==> src/rtl/traffic_pkg.sv <==
// Shared definitions for the traffic-light phase sequencer.
//   state_e      : phase state encoding (GREEN, YELLOW, RED, FLASH)
//   *_IDX        : bit positions of the counter's one-hot init vector
//   INIT_*       : one-hot counter load patterns
//   LAMP_*       : lamp encodings, {red, yellow, green}
//   lamp_of()    : lamp pattern for a given state and flash phase
package traffic_pkg;

    typedef enum logic [1:0] {
        GREEN  = 2'd0,
        YELLOW = 2'd1,
        RED    = 2'd2,
        FLASH  = 2'd3
    } state_e;

    localparam int unsigned GREEN_IDX  = 0;
    localparam int unsigned YELLOW_IDX = 1;
    localparam int unsigned RED_IDX    = 2;

    localparam logic [2:0] INIT_GREEN  = 3'(1 << GREEN_IDX);
    localparam logic [2:0] INIT_YELLOW = 3'(1 << YELLOW_IDX);
    localparam logic [2:0] INIT_RED    = 3'(1 << RED_IDX);

    localparam logic [2:0] LAMP_GREEN  = 3'b001;
    localparam logic [2:0] LAMP_YELLOW = 3'b010;
    localparam logic [2:0] LAMP_RED    = 3'b100;

    function automatic logic [2:0] lamp_of(input state_e st, input logic flash_ph);
        case (st)
            GREEN:   return LAMP_GREEN;
            YELLOW:  return LAMP_YELLOW;
            RED:     return LAMP_RED;
            FLASH:   return {1'b0, flash_ph, 1'b0};
            default: return LAMP_GREEN;
        endcase
    endfunction

endpackage

==> src/rtl/ped_sync_edge.sv <==
// Pedestrian button conditioner: 2-flop synchronizer followed by a rising-edge detector.
//   clk      in  clock
//   rst_n    in  asynchronous active-low reset
//   ped_req  in  asynchronous button level
//   ped_rise out one-clock pulse on a synchronized 0->1 transition
module ped_sync_edge (
    input  logic clk,
    input  logic rst_n,
    input  logic ped_req,
    output logic ped_rise
);

    // [0],[1] synchronizer stages, [2] previous synchronized value
    logic [2:0] sync_q;

    always_ff @(posedge clk or negedge rst_n) begin
        if (!rst_n) begin
            sync_q <= 3'b000;
        end else begin
            sync_q <= {sync_q[1:0], ped_req};
        end
    end

    assign ped_rise = sync_q[1] & ~sync_q[2];

endmodule

==> src/rtl/traffic_phase_ctrl.sv <==
// Phase sequencer for a single-road traffic light: GREEN -> YELLOW -> RED, with pedestrian
// green shortening and a night flashing-yellow mode. Drives an external countdown counter.
//   clk        in   clock
//   rst_n      in   asynchronous active-low reset
//   tick       in   1-clk strobe, 1 Hz time base; all transitions happen on tick cycles
//   ped_req    in   asynchronous pedestrian button level
//   night      in   night-mode enable (synchronous level)
//   cnt_last   in   counter has reached zero
//   cnt_value  in   current counter value
//   cnt_en     out  counter enable (combinational)
//   cnt_init   out  one-hot counter load, meaningful only with cnt_en (combinational)
//   lamp       out  registered {red, yellow, green}
//   ped_walk   out  registered, high while in RED
//   ped_pend   out  registered, latched pedestrian request
module traffic_phase_ctrl
    import traffic_pkg::*;
#(
    parameter int unsigned pCNT_WIDTH     = 5,
    parameter int unsigned pINIT_WIDTH    = 3,
    parameter int unsigned pPED_GREEN_REM = 4
) (
    input  logic                   clk,
    input  logic                   rst_n,
    input  logic                   tick,
    input  logic                   ped_req,
    input  logic                   night,
    input  logic                   cnt_last,
    input  logic [pCNT_WIDTH-1:0]  cnt_value,
    output logic                   cnt_en,
    output logic [pINIT_WIDTH-1:0] cnt_init,
    output logic [2:0]             lamp,
    output logic                   ped_walk,
    output logic                   ped_pend
);

    localparam logic [pCNT_WIDTH-1:0] PED_REM = pCNT_WIDTH'(pPED_GREEN_REM);

    state_e                 state_q, state_d;
    logic                   flash_ph_q, flash_ph_d;
    logic                   ped_pend_q, ped_pend_d;
    logic [2:0]             lamp_q, lamp_d;
    logic                   ped_walk_q, ped_walk_d;
    logic [pINIT_WIDTH-1:0] init_d;
    logic                   pend_clr;
    logic                   ped_rise;

    ped_sync_edge u_ped_sync_edge (
        .clk      (clk),
        .rst_n    (rst_n),
        .ped_req  (ped_req),
        .ped_rise (ped_rise)
    );

    always_comb begin
        state_d    = state_q;
        init_d     = '0;
        flash_ph_d = flash_ph_q;
        pend_clr   = 1'b0;
        if (tick) begin
            if (night && (state_q != FLASH)) begin
                // Counter is left as-is; it is reloaded with RED on exit.
                state_d  = FLASH;
                pend_clr = 1'b1;
            end else begin
                case (state_q)
                    GREEN: begin
                        if (cnt_last || (ped_pend_q && (cnt_value > PED_REM))) begin
                            state_d = YELLOW;
                            init_d  = pINIT_WIDTH'(INIT_YELLOW);
                        end
                    end
                    YELLOW: begin
                        if (cnt_last) begin
                            state_d  = RED;
                            init_d   = pINIT_WIDTH'(INIT_RED);
                            pend_clr = 1'b1;
                        end
                    end
                    RED: begin
                        if (cnt_last) begin
                            state_d = GREEN;
                            init_d  = pINIT_WIDTH'(INIT_GREEN);
                        end
                    end
                    FLASH: begin
                        if (!night) begin
                            state_d    = RED;
                            init_d     = pINIT_WIDTH'(INIT_RED);
                            flash_ph_d = 1'b0;
                        end else begin
                            flash_ph_d = ~flash_ph_q;
                        end
                    end
                    default: begin
                        state_d = GREEN;
                        init_d  = pINIT_WIDTH'(INIT_GREEN);
                    end
                endcase
            end
        end

        // A load always implies enable; otherwise the counter decrements on ticks outside
        // FLASH, except on the tick that enters FLASH.
        cnt_en = (tick && (state_q != FLASH) && !night) || (init_d != '0);

        // Clear has priority over a coincident set.
        ped_pend_d = ped_pend_q;
        if (ped_rise && ((state_q == GREEN) || (state_q == YELLOW))) begin
            ped_pend_d = 1'b1;
        end
        if (pend_clr) begin
            ped_pend_d = 1'b0;
        end

        lamp_d     = lamp_of(state_d, flash_ph_d);
        ped_walk_d = (state_d == RED);
    end

    always_ff @(posedge clk or negedge rst_n) begin
        if (!rst_n) begin
            state_q    <= GREEN;
            flash_ph_q <= 1'b0;
            ped_pend_q <= 1'b0;
            lamp_q     <= LAMP_GREEN;
            ped_walk_q <= 1'b0;
        end else begin
            state_q    <= state_d;
            flash_ph_q <= flash_ph_d;
            ped_pend_q <= ped_pend_d;
            lamp_q     <= lamp_d;
            ped_walk_q <= ped_walk_d;
        end
    end

    assign cnt_init = init_d;
    assign lamp     = lamp_q;
    assign ped_walk = ped_walk_q;
    assign ped_pend = ped_pend_q;

endmodule

==> config.mk <==
export PLATFORM = asap7
export DESIGN_NAME = traffic_phase_ctrl
export DESIGN_NICKNAME = d
export VERILOG_FILES = /design/src/rtl/traffic_pkg.sv /design/src/rtl/ped_sync_edge.sv /design/src/rtl/traffic_phase_ctrl.sv
export SDC_FILE = /design/constraint.sdc
export NUM_CORES = 1
export LEC_CHECK = 0
export BUFFER_PORTS_ARGS = -buffer_cell BUFx2_ASAP7_75t_R
export CORE_MARGIN = 2.5
export CORE_UTILIZATION = 40
export CORNER = BC
export CTS_CLUSTER_DIAMETER = 40
export CTS_CLUSTER_SIZE = 16
export DETAILED_ROUTE_END_ITERATION = 8
export GPL_ROUTABILITY_DRIVEN = 0
export PLACE_DENSITY = 0.76
export SLEW_MARGIN = 20
export SYNTH_ARGS = -nofsm -noshare
export SYNTH_HDL_FRONTEND = slang
export SYNTH_SLANG_ARGS = --single-unit
==> constraint.sdc <==
# times in ps, capacitances in fF
create_clock -name clk -period 154 [get_ports clk]
set_clock_uncertainty 15 [all_clocks]
set_input_delay 15.4 -clock clk [delete_from_list [all_inputs] [get_ports clk]]
set_output_delay 15.4 -clock clk [all_outputs]
set_load 2 [all_outputs]
==> metrics.md, run 1 <==
| Metric | Value |
|---|---|
| F_max | 5710 MHz |
| Unrepaired setup endpoints after global routing | true |
| Vias in the first global route | just under 700 |
| Inserted Diodes | 0 |
| CTS sink cnt | 10 |
| Combinational power share | around two fifths |
| Most common cell after layout, fill and taps aside | BUFx2 |
| Drt total wl | 215 µm |
| Power share of the sequential group | approximately a third |
| Crit Reg-Reg Startpoint | state_q[1] |
| Top post-synthesis cells by area | DFFASRHQNx1 45%, OR3x1 6.2%, OA211x2 5.5% |
| Critical Path Start | state_q[0] |
| Average vias per placed instance | between 5 and 6 |
| Worst-path fanout max | 5 |
| Placed cell areas | roughly 11 µm² |
| Sequential fraction of the synthesis area | 44.8% |
| Wirelength per Cell | roughly 1.5 µm |
| M2 wire length | between 70 and 80 µm |
| CP Data Required Time | around 120 ps |
| Top-area cell type share of the netlist area | about 45% |
| Hold Fails Final Rpt | 0 |
| Final worst slack | -21.0 ps |
| Gate Count Post-Synth | between 60 and 70 |
| Initial drt markers | 43 |
| Net Sw Frac | 32.3% |
| First-pass GRT wire length | 333 µm |
| Pin count of the biggest net entering global routing | 11 |
| Remaining DRCs | 0 |
| Post-synth top area cell | DFFASRHQNx1 |
| Initial core utilization | between 40% and 50% |
| M4 WL | roughly 34 µm |
| Area growth, synth to finish | 53.1% |
| Die W | about 9.6 µm |
| Global route overflow | 0 |
| H-tree Lvls | 1 |
| Ports | 20 |
| Yosys warns | 1 |
| Failing checks | setup timing |
| Worst EP arrival | ~140 ps |
| Distinct cell type count of the synthesized netlist | 25 |
| Fillers | 100 |
| Final setup vio count | 5 |
| First drt pass iteration count | 2 |
| Syn avg cell area | around 0.14 µm² |
| Share of layout cells above drive strength 1 | a little over half |
| Status | finished, violations left |
| Switching pwr | between 0.1 and 0.15 mW |
| Post-synthesis register bit count | 10 |
| Post-route cell area | 12.9 µm² |
| Slew Limit Fails | 0 |
| Worst VDD drop | ~7.7 mV |
| Worst Setup End Kind | output port |
| M3 WL post-DR | 92 µm |
| CTS Buf Count | 3 |
| Syn Std Cell Area | 8.46 µm² |
| Final min period | between 150 and 200 ps |
| Vias | just under 800 |
| HP Class | input pin to asynchronous set/reset pin |
| Total negative slack | -62.8 ps |
| Number of max-cap violations | 0 |
| DP Wirelength | 167 µm |
| Post-route ant nets | 0 |
| Pint | 0.237 mW |
| Fin nets | ~120 |
| I/O Buffers | 19 |
| Worst setup SP type | flop |
| GRT Resource Usage Total | between 2 and 3% |
| Commonest non-fill, non-tap cells in the layout | 27 x BUFx2, 12 x BUFx3, 10 x DFFASRHQNx1, 10 x TIEHIx1, 8 x INVx1 |
| Critical path class | flop to output port |
| Power share of the clock group | 26.2% |
| CTS tree | done |
| Worst slew margin | ~90% |
| Period utilization | 114% |
| Clock buffer depth | 2 |
| Clock Latency Late Sink | around 30 ps |
| Chip height | roughly 9.6 µm |
| Core ar. | between 15 and 20 µm² |
| Die ar. | about 92 µm² |
| Worst-path clk slew | roughly 15 ps |
| CTS root buf | BUFx2 |
| Power Dens Cells | about 27000 nW/µm² |
| Row Count | 16 |
| Slew @ Worst Pin | 36.3 ps |
| LEAKAGE | approximately 6.7 nW |
## layout make-up
class	count	area, µm²	share of cell area (%)
multi-input cells	34	3.59	27.7
flip-flops and latches	10	3.79	29.3
clock buffers	4	0.394	3.04
inverters	12	0.598	4.62
repair buffers	39	3.21	24.8
tie cells	10	0.437	3.38
well taps	32	0.933	7.21
## power groups by stage
stage / clock, mW / combinational (mW) / sequential (mW)
after global placement: 0 / 0.124 / 0.116
after CTS: 0.0910 / 0.141 / 0.113
after detailed placement: 0 / 0.125 / 0.116
after global routing: 0.0954 / 0.151 / 0.114
final: 0.0916 / 0.145 / 0.113
after floorplan: 0 / 0.0864 / 0.112
## metal layers
layer  up-vias  global-route usage (%)  share of wire [%]
M7           -                       0                  0
M6           0                       0                  0
M5           0                    2.10                6.0
M4          10                    2.21                 16
M3          51                    4.86                 43
M2         411                    5.51                 34
M1         297                       -                  -
## synthesized netlist by cell type
| cell type | number |
|---|---|
| DFFASRHQNx1 | 10 |
| INVx1 | 9 |
| OR3x1 | 6 |
| OA211x2 | 4 |
| AND3x1 | 3 |
| AO21x1 | 3 |
| AND2x2 | 2 |
| AND4x1 | 2 |
| BUFx6f | 2 |
| INVx2 | 2 |
| OA21x2 | 2 |
| OR2x2 | 2 |
| OR4x1 | 2 |
| AND4x2 | 1 |
| AND5x1 | 1 |
| AO32x1 | 1 |
| AOI211x1 | 1 |
| AOI21x1 | 1 |
| AOI22x1 | 1 |
| BUFx2 | 1 |
| BUFx3 | 1 |
| INVx3 | 1 |
| NOR2x1 | 1 |
| OA221x2 | 1 |
| TIEHIx1 | 1 |
## kinds of logic after synthesis
group / count (synthesis) / synth area share [%]
simple gates: 20 / 22.1
buf+inv: 16 / 12.2
compound gates: 14 / 20.3
flops: 10 / 44.8
other cells: 1 / 0.517
## critical path: stages (launching register included)
cell	delay (ps)
DFFASRHQNx1	54
BUFx3	20
AND4x2	26
BUFx3	15
## path summary, 6_finish.rpt
check	endpoint	slack, ps	cells after the start
setup / recovery	cnt_init[0]	-21	3
hold / removal	u_ped_sync_edge.sync_q[0]	4	4
setup reg to reg	lamp[1]	-11	5
hold reg to reg	u_ped_sync_edge.sync_q[1]	17	1
max in group asynchronous	lamp[0]	96	4
min in group clk	u_ped_sync_edge.sync_q[0]	4	4
## metrics by stage
step	hold slack [ps]	power, mW	util, %	instances	setup slack [ps]
2_1_floorplan	-25.4	0.198	-	70	-8.80
3_3_place_gp	1.51	0.240	58.3	125	-3.80
3_5_place_dp	1.62	0.241	58.3	125	-5.24
4_1_cts	3.18	0.345	65.5	141	-21.6
5_1_grt	2.84	0.360	66.1	141	-25.3
6_report	3.55	0.350	66.1	141	-21.0
## flip-flops by register name, indices dropped and copies added (netlist names)
register / cells
ped_pend: 1
lamp: 3
u_ped_sync_edge.sync_q: 3
state_q: 2
flash_ph_q: 1
## timing repair
| action | CTS | global route |
|---|---|---|
| resized for setup | 5 | 4 |
| hold endpoints to repair | 12 | 0 |
| endpoints found under the setup margin | 4 | 8 |
| pin swaps | 1 | 2 |
| hold buffers | 8 | 0 |
| setup buffers | 4 | 0 |
(Power assumes the default switching activity.)
==> run 2, diff against run 1 <==
--- a/config.mk
+++ b/config.mk
@@ -13,7 +13,8 @@
 export CTS_CLUSTER_SIZE = 16
 export DETAILED_ROUTE_END_ITERATION = 8
 export GPL_ROUTABILITY_DRIVEN = 0
-export PLACE_DENSITY = 0.76
+export PLACE_DENSITY = 0.65
+export SETUP_SLACK_MARGIN = 2.0
 export SLEW_MARGIN = 20
 export SYNTH_ARGS = -nofsm -noshare
 export SYNTH_HDL_FRONTEND = slang
==> run 2 against run 1 <==
Against the previous run:
- the flow still finishes with violations (setup timing)
- routed wire length increased by 25%
- utilization is 6.5 points higher
- maximum frequency decreased by 1.7%
- first-iteration DRC count up 35%
- design area increased by 9.8%
- register-to-register slack worse by 13 ps
- clock-buffer cell count unchanged
- flip-flop and latch count is the same
- sequential power barely moved
- non-clock buffer count rose by 8
==> metrics.md, run 2 (same netlist as run 1, synthesis figures left out) <==
| Metric | Value |
|---|---|
| Status | finished, violations left |
| Failing checks | setup timing |
| First-pass GRT wire length | 409 µm |
| CTS tree | done |
| Average vias per placed instance | ~5.6 |
| Reg2reg setup slack | -24 ps |
| I/O Buffers | 19 |
| Vias | 840 |
| Ports | 20 |
| Global route overflow | 0 |
| Worst-path fanout max | 2 |
| Power share of the clock group | 24.3% |
| Final worst slack | -24.1 ps |
| Worst setup SP type | flop |
| CP Data Required Time | 124 ps |
| Worst VDD drop | just over 9 mV |
| Final min period | roughly 180 ps |
| Fillers | 96 |
| Remaining DRCs | 0 |
| Area growth, synth to finish | 68.1% |
| Most common cell after layout, fill and taps aside | BUFx2 |
| Max stage delay on crit path | between 40 and 50 ps |
| Number of max-cap violations | 0 |
| Unrepaired setup endpoints after global routing | true |
| Crit Reg-Reg Startpoint | state_q[1] |
| Wirelength per Cell | around 1.8 µm |
| Clock buffer depth | 2 |
| Setup crit end | cnt_init[0] |
| Die ar. | slightly above 90 µm² |
| Vias in the first global route | 770 |
| H-tree Lvls | 1 |
| Reg2reg path depth | 6 |
| Cell Chain, Critical Path | INVx1 -> AND2x2 -> AND4x2 -> BUFx6f |
| Critical Path Start | state_q[1] |
| Placed Instances | 125 |
| Pint | roughly 0.26 mW |
| Slew @ Worst Pin | ~36 ps |
| GRT Resource Usage Total | under 10% |
| LEAKAGE | around 8 nW |
| Share of layout cells above drive strength 1 | between 50 and 60% |
| CTS sink cnt | 10 |
| Net Sw Frac | about 32% |
| Pin count of the biggest net entering global routing | 11 |
| Initial drt markers | 58 |
| Commonest non-fill, non-tap cells in the layout | 27 x BUFx2, 12 x BUFx3, 11 x BUFx6f |
| Worst-path clk slew | 16 ps |
| DP Wirelength | approximately 190 µm |
| Worst Setup End Kind | output port |
| Drt total wl | 269 µm |
| F_max | approximately 5600 MHz |
| Power Dens Cells | 27300 nW/µm² |
| Initial core utilization | a little over two fifths |
| CTS root buf | BUFx2 |
| Post-route ant nets | 0 |
| Chip height | between 9 and 10 µm |
| Fin nets | roughly 130 |
| Worst EP arrival | between 100 and 150 ps |
| Power share of the sequential group | ~30% |
| HP Class | input pin to flop |
| Core ar. | just under 20 µm² |
| Slew Limit Fails | 0 |
| CTS Buf Count | 3 |
| Post-route insts no fill | 149 |
| Final setup vio count | 9 |
| CP max-delay cell | DFFASRHQNx1 |
| Inserted Diodes | 0 |
| Critical path class | flop to output port |
| Hold Fails Final Rpt | 0 |
| Worst slew margin | about nine tenths |
| Row Count | 16 |
| Hold slack | 1.39 ps |
| Die W | ~9.6 µm |
| Switching pwr | 0.125 mW |
| Clock Latency Late Sink | approximately 31 ps |
| First drt pass iteration count | 3 |
| Period utilization | 116% |
| RR Endpoint | lamp[1] |
| Combinational power share | a little under half |
[run 2: cell count changes in the layout (fill, tap and decap cells not counted)]
cell / previous run / this run
BUFx4f: 1 / 0
AO21x2: 0 / 1
BUFx6f: 2 / 11
NOR2x1: 1 / 0
AO21x1: 3 / 2
NOR2x2: 0 / 1
[run 2: critical path: cells and delay by family, from the launching register on]
kind,cells,cell delay (ps)
AND/OR/NAND/NOR,2,46
flip-flops,1,45
buffers and inverters,2,26
[run 2: through the flow]
| stage | util, % | worst slack (ps) | total power [mW] | cell area [µm²] | TNS, ps |
|---|---|---|---|---|---|
| after floorplan | - | -8.80 | 0.198 | 8.85 | -8.80 |
| after global placement | 58.3 | -4.00 | 0.239 | 11.4 | -4.08 |
| after detailed placement | 58.3 | -5.14 | 0.240 | 11.4 | -6.78 |
| after CTS | 69.3 | -21.5 | 0.370 | 13.6 | -83.7 |
| after global routing | 72.5 | -28.6 | 0.399 | 14.2 | -133 |
| final | 72.5 | -24.1 | 0.388 | 14.2 | -106 |
[run 2: worst min-delay path by stage]
stage                                      endpoint  slack, ps  cells after the start    start
final                                    state_q[1]          1                      4    night
after global routing                     state_q[1]          2                      4    night
after CTS                                state_q[1]          2                      4    night
after detailed placement  u_ped_sync_edge.sync_q[0]          2                      1  ped_req
after global placement    u_ped_sync_edge.sync_q[0]          2                      1  ped_req
after floorplan                             lamp[0]        -25                      0    rst_n
[run 2: timing repair]
action / in CTS / in global routing
endpoints found under the hold margin: 12 / 0
pin swaps: 5 / 9
resized for setup: 14 / 9
endpoints found under the setup margin: 6 / 10
hold buffers: 8 / 0
setup buffers: 9 / 3
[run 2: area by class of cell]
type | count | area [µm²] | share of cell area [%]
multi-input cells | 34 | 3.66 | 25.7
flip-flops and latches | 10 | 3.79 | 26.7
repair buffers | 47 | 4.40 | 31.0
tie cells | 10 | 0.437 | 3.08
clock buffers | 4 | 0.394 | 2.77
inverters | 12 | 0.598 | 4.21
well taps | 32 | 0.933 | 6.56
[run 2: power by group through the flow]
| stage | Clock, mW | Combinational [mW] | Sequential (mW) |
|---|---|---|---|
| after floorplan | 0 | 0.0864 | 0.112 |
| after global placement | 0 | 0.123 | 0.116 |
| after detailed placement | 0 | 0.124 | 0.116 |
| after CTS | 0.0940 | 0.163 | 0.113 |
| after global routing | 0.0981 | 0.187 | 0.114 |
| final | 0.0942 | 0.180 | 0.113 |
[run 2: layer usage]
metal / global-route usage (%) / vias up / wire [µm]
M1: - / 313 / -
M2: 7.11 / 434 / 83
M3: 6.66 / 79 / 125
M4: 2.25 / 14 / 43
M5: 2.05 / 0 / 16
M6: 0 / 0 / 0
M7: 0 / - / 0
==> run 3, diff against run 2 <==
--- a/config.mk
+++ b/config.mk
@@ -13,9 +13,11 @@
 export CTS_CLUSTER_SIZE = 16
 export DETAILED_ROUTE_END_ITERATION = 8
 export GPL_ROUTABILITY_DRIVEN = 0
-export PLACE_DENSITY = 0.65
+export PLACE_DENSITY = 0.64
 export SETUP_SLACK_MARGIN = 2.0
 export SLEW_MARGIN = 20
 export SYNTH_ARGS = -nofsm -noshare
 export SYNTH_HDL_FRONTEND = slang
+export SYNTH_HIERARCHICAL = 1
+export SYNTH_MINIMUM_KEEP_SIZE = 0
 export SYNTH_SLANG_ARGS = --single-unit
==> run 3 against run 2 <==
Against the previous run:
- the run ends with hold timing, setup timing unresolved
- flip-flop and latch count unchanged
- via count decreased by 9.6%
- cell count decreased by 0.67%
- sequential share of layout area is 1.7 points higher
- global-route usage shrank 0.78 points
- total power is 16% lower
- area after synthesis rose by 4.8%
- critical path type unchanged
- largest cell class is now flip-flops and latches
==> metrics.md, run 3 <==
| Metric | Value |
|---|---|
| Post-synth top area cell | DFFASRHQNx1 |
| Vias | around 760 |
| Syn avg cell area | about 0.13 µm² |
| Worst-path fanout max | 2 |
| Vias in the first global route | 728 |
| Reg2reg path depth | 6 |
| Top-area cell type share of the netlist area | between 40 and 50% |
| Commonest non-fill, non-tap cells in the layout | 26 x BUFx2, 16 x BUFx3, 12 x INVx1 |
| Gate Count Post-Synth | 69 |
| Die W | just under 10 µm |
| Failing checks | hold timing, setup timing |
| I/O Buffers | 19 |
| Hold Path Depth | 3 |
| Final setup vio count | 5 |
| Initial core utilization | 44.2% |
| Hold slack | -1.16 ps |
| Slew @ Worst Pin | around 34 ps |
| Clock buffer depth | 2 |
| Status | finished, violations left |
| Final Total Pwr | 0.325 mW |
| Worst VDD drop | 7.44 mV |
| F_max | between 5000 and 6000 MHz |
| Worst slew margin | between 80 and 90% |
| CTS Buf Count | 3 |
| CP Data Required Time | approximately 120 ps |
| Drt total wl | 215 µm |
| Number of max-cap violations | 0 |
| Average vias per placed instance | approximately 5 |
| HP Class | input pin to flop |
| Core ar. | ~20 µm² |
| Util after Layout | between 60% and 70% |
| Critical path class | flop to output port |
| Top post-synthesis cells by area | DFFASRHQNx1 43%, INVx1 6.9%, NAND2x1 6.9% |
| Sequential fraction of the synthesis area | 42.8% |
| Total negative slack | -62.0 ps |
| Ports | 20 |
| Worst EP arrival | roughly 150 ps |
| Syn Std Cell Area | just under 9 µm² |
| Area growth, synth to finish | 51.0% |
| Share of layout cells above drive strength 1 | a little over half |
| Pin count of the biggest net entering global routing | 13 |
| Initial drt markers | 25 |
| Fin nets | about 130 |
| Period utilization | 116% |
| CTS root buf | BUFx2 |
| GRT Resource Usage Total | 2.88% |
| Die ar. | between 90 and 100 µm² |
| M2 wire length | 79 µm |
| Fillers | about 130 |
| Synth Flop Type | DFFASRHQNx1 |
| Worst setup SP type | flop |
| Wirelength per Cell | about 1.5 µm |
| Yosys warns | 33 |
| Chip height | roughly 9.7 µm |
| Post-route ant nets | 0 |
| Unrepaired setup endpoints after global routing | true |
| CTS tree | done |
| M4 WL | 21 µm |
| H-tree Lvls | 1 |
| Post-synth top cells | 14 x INVx1, 10 x DFFASRHQNx1, 7 x NAND2x1, 4 x AO32x1, 4 x OA21x2 |
| Slew Limit Fails | 0 |
| First drt pass iteration count | 4 |
| Distinct cell type count of the synthesized netlist | 25 |
| Most common cell after layout, fill and taps aside | BUFx2 |
| Final worst slack | -25.3 ps |
| Worst Setup End Kind | output port |
| Inserted Diodes | 0 |
| Post-synthesis register bit count | 10 |
| CTS sink cnt | 10 |
| Remaining DRCs | 0 |
| Asr flop ratio synth | 100% |
| Count leader, synth | INVx1 |
| LEAKAGE | between 7 and 8 nW |
| Global route overflow | 0 |
| Power Dens Cells | around 24000 nW/µm² |
| Row Count | 16 |
| Clock Latency Late Sink | between 20 and 30 ps |
| DP Wirelength | 168 µm |
| M3 WL post-DR | 101 µm |
| Worst-path clk slew | approximately 14 ps |
| Final min period | roughly 180 ps |
| Hold Fails Final Rpt | 1 |
| Placement Setup Slack | -0.761 ps |
| First-pass GRT wire length | approximately 350 µm |
[run 3: metrics by stage]
stage,std cells,area [µm²]
detailed placement,131,11.9
finish,148,13.4
global route,148,13.4
global placement,131,11.9
floorplan,77,9.27
CTS,146,13.2
[run 3: where the power goes]
| group | total, mW | switching [mW] | internal, mW |
|---|---|---|---|
| registers | 0.111 | 0.0105 | 0.101 |
| logic | 0.156 | 0.0682 | 0.0875 |
| clock network | 0.0579 | 0.0317 | 0.0262 |
[run 3: metal layers]
| layer | part of all wire, % | track usage (%) | vias to the layer above |
|---|---|---|---|
| M3 | 47 | 5.20 | 43 |
| M4 | 9.8 | 1.54 | 12 |
| M6 | 0 | 0 | 0 |
| M7 | 0 | 0 | - |
| M5 | 5.6 | 1.64 | 0 |
| M2 | 37 | 5.77 | 398 |
| M1 | - | - | 306 |
[run 3: worst paths after layout]
| kind | start | end | slack [ps] |
|---|---|---|---|
| max in group asynchronous | rst_n | lamp[0] | 95 |
| setup reg to reg | state_q[0] | lamp[1] | -13 |
| hold reg to reg | u_ped_sync_edge/sync_q[0] | u_ped_sync_edge/sync_q[1] | 17 |
| min in group asynchronous | rst_n | flash_ph_q | 5 |
| setup / recovery | ped_pend | cnt_init[1] | -25 |
| hold / removal | cnt_last | lamp[0] | -1 |
[run 3: cells by family after synthesis]
logic type	count (synthesis)	synth area share [%]
buf+inv	21	14.3
other cells	2	0.987
flops	10	42.8
compound gates	15	19.1
simple gates	21	22.9
[run 3: timing repair]
item	in CTS	in global routing
setup buffers	4	3
endpoints found under the hold margin	12	0
endpoints found under the setup margin	6	7
hold buffers	8	0
resized for setup	7	0
pin swaps	4	2
[run 3: worst max-delay path, stage by stage (launching register included)]
cell and delay (ps):
DFFASRHQNx1 43, INVx1 11, OA21x2 18, OR2x2 14, AND4x1 20, BUFx3 14
[run 3: cell type report]
| cell class | count | area [µm²] | share of cell area [%] |
|---|---|---|---|
| Clock buffer | 3 | 0.219 | 1.63 |
| Inverter | 16 | 0.860 | 6.43 |
| Multi-Input combinational cell | 36 | 3.78 | 28.2 |
| Sequential cell | 10 | 3.79 | 28.3 |
| Tap cell | 32 | 0.933 | 6.97 |
| Tie cell | 10 | 0.437 | 3.27 |
| Timing Repair Buffer | 41 | 3.37 | 25.2 |
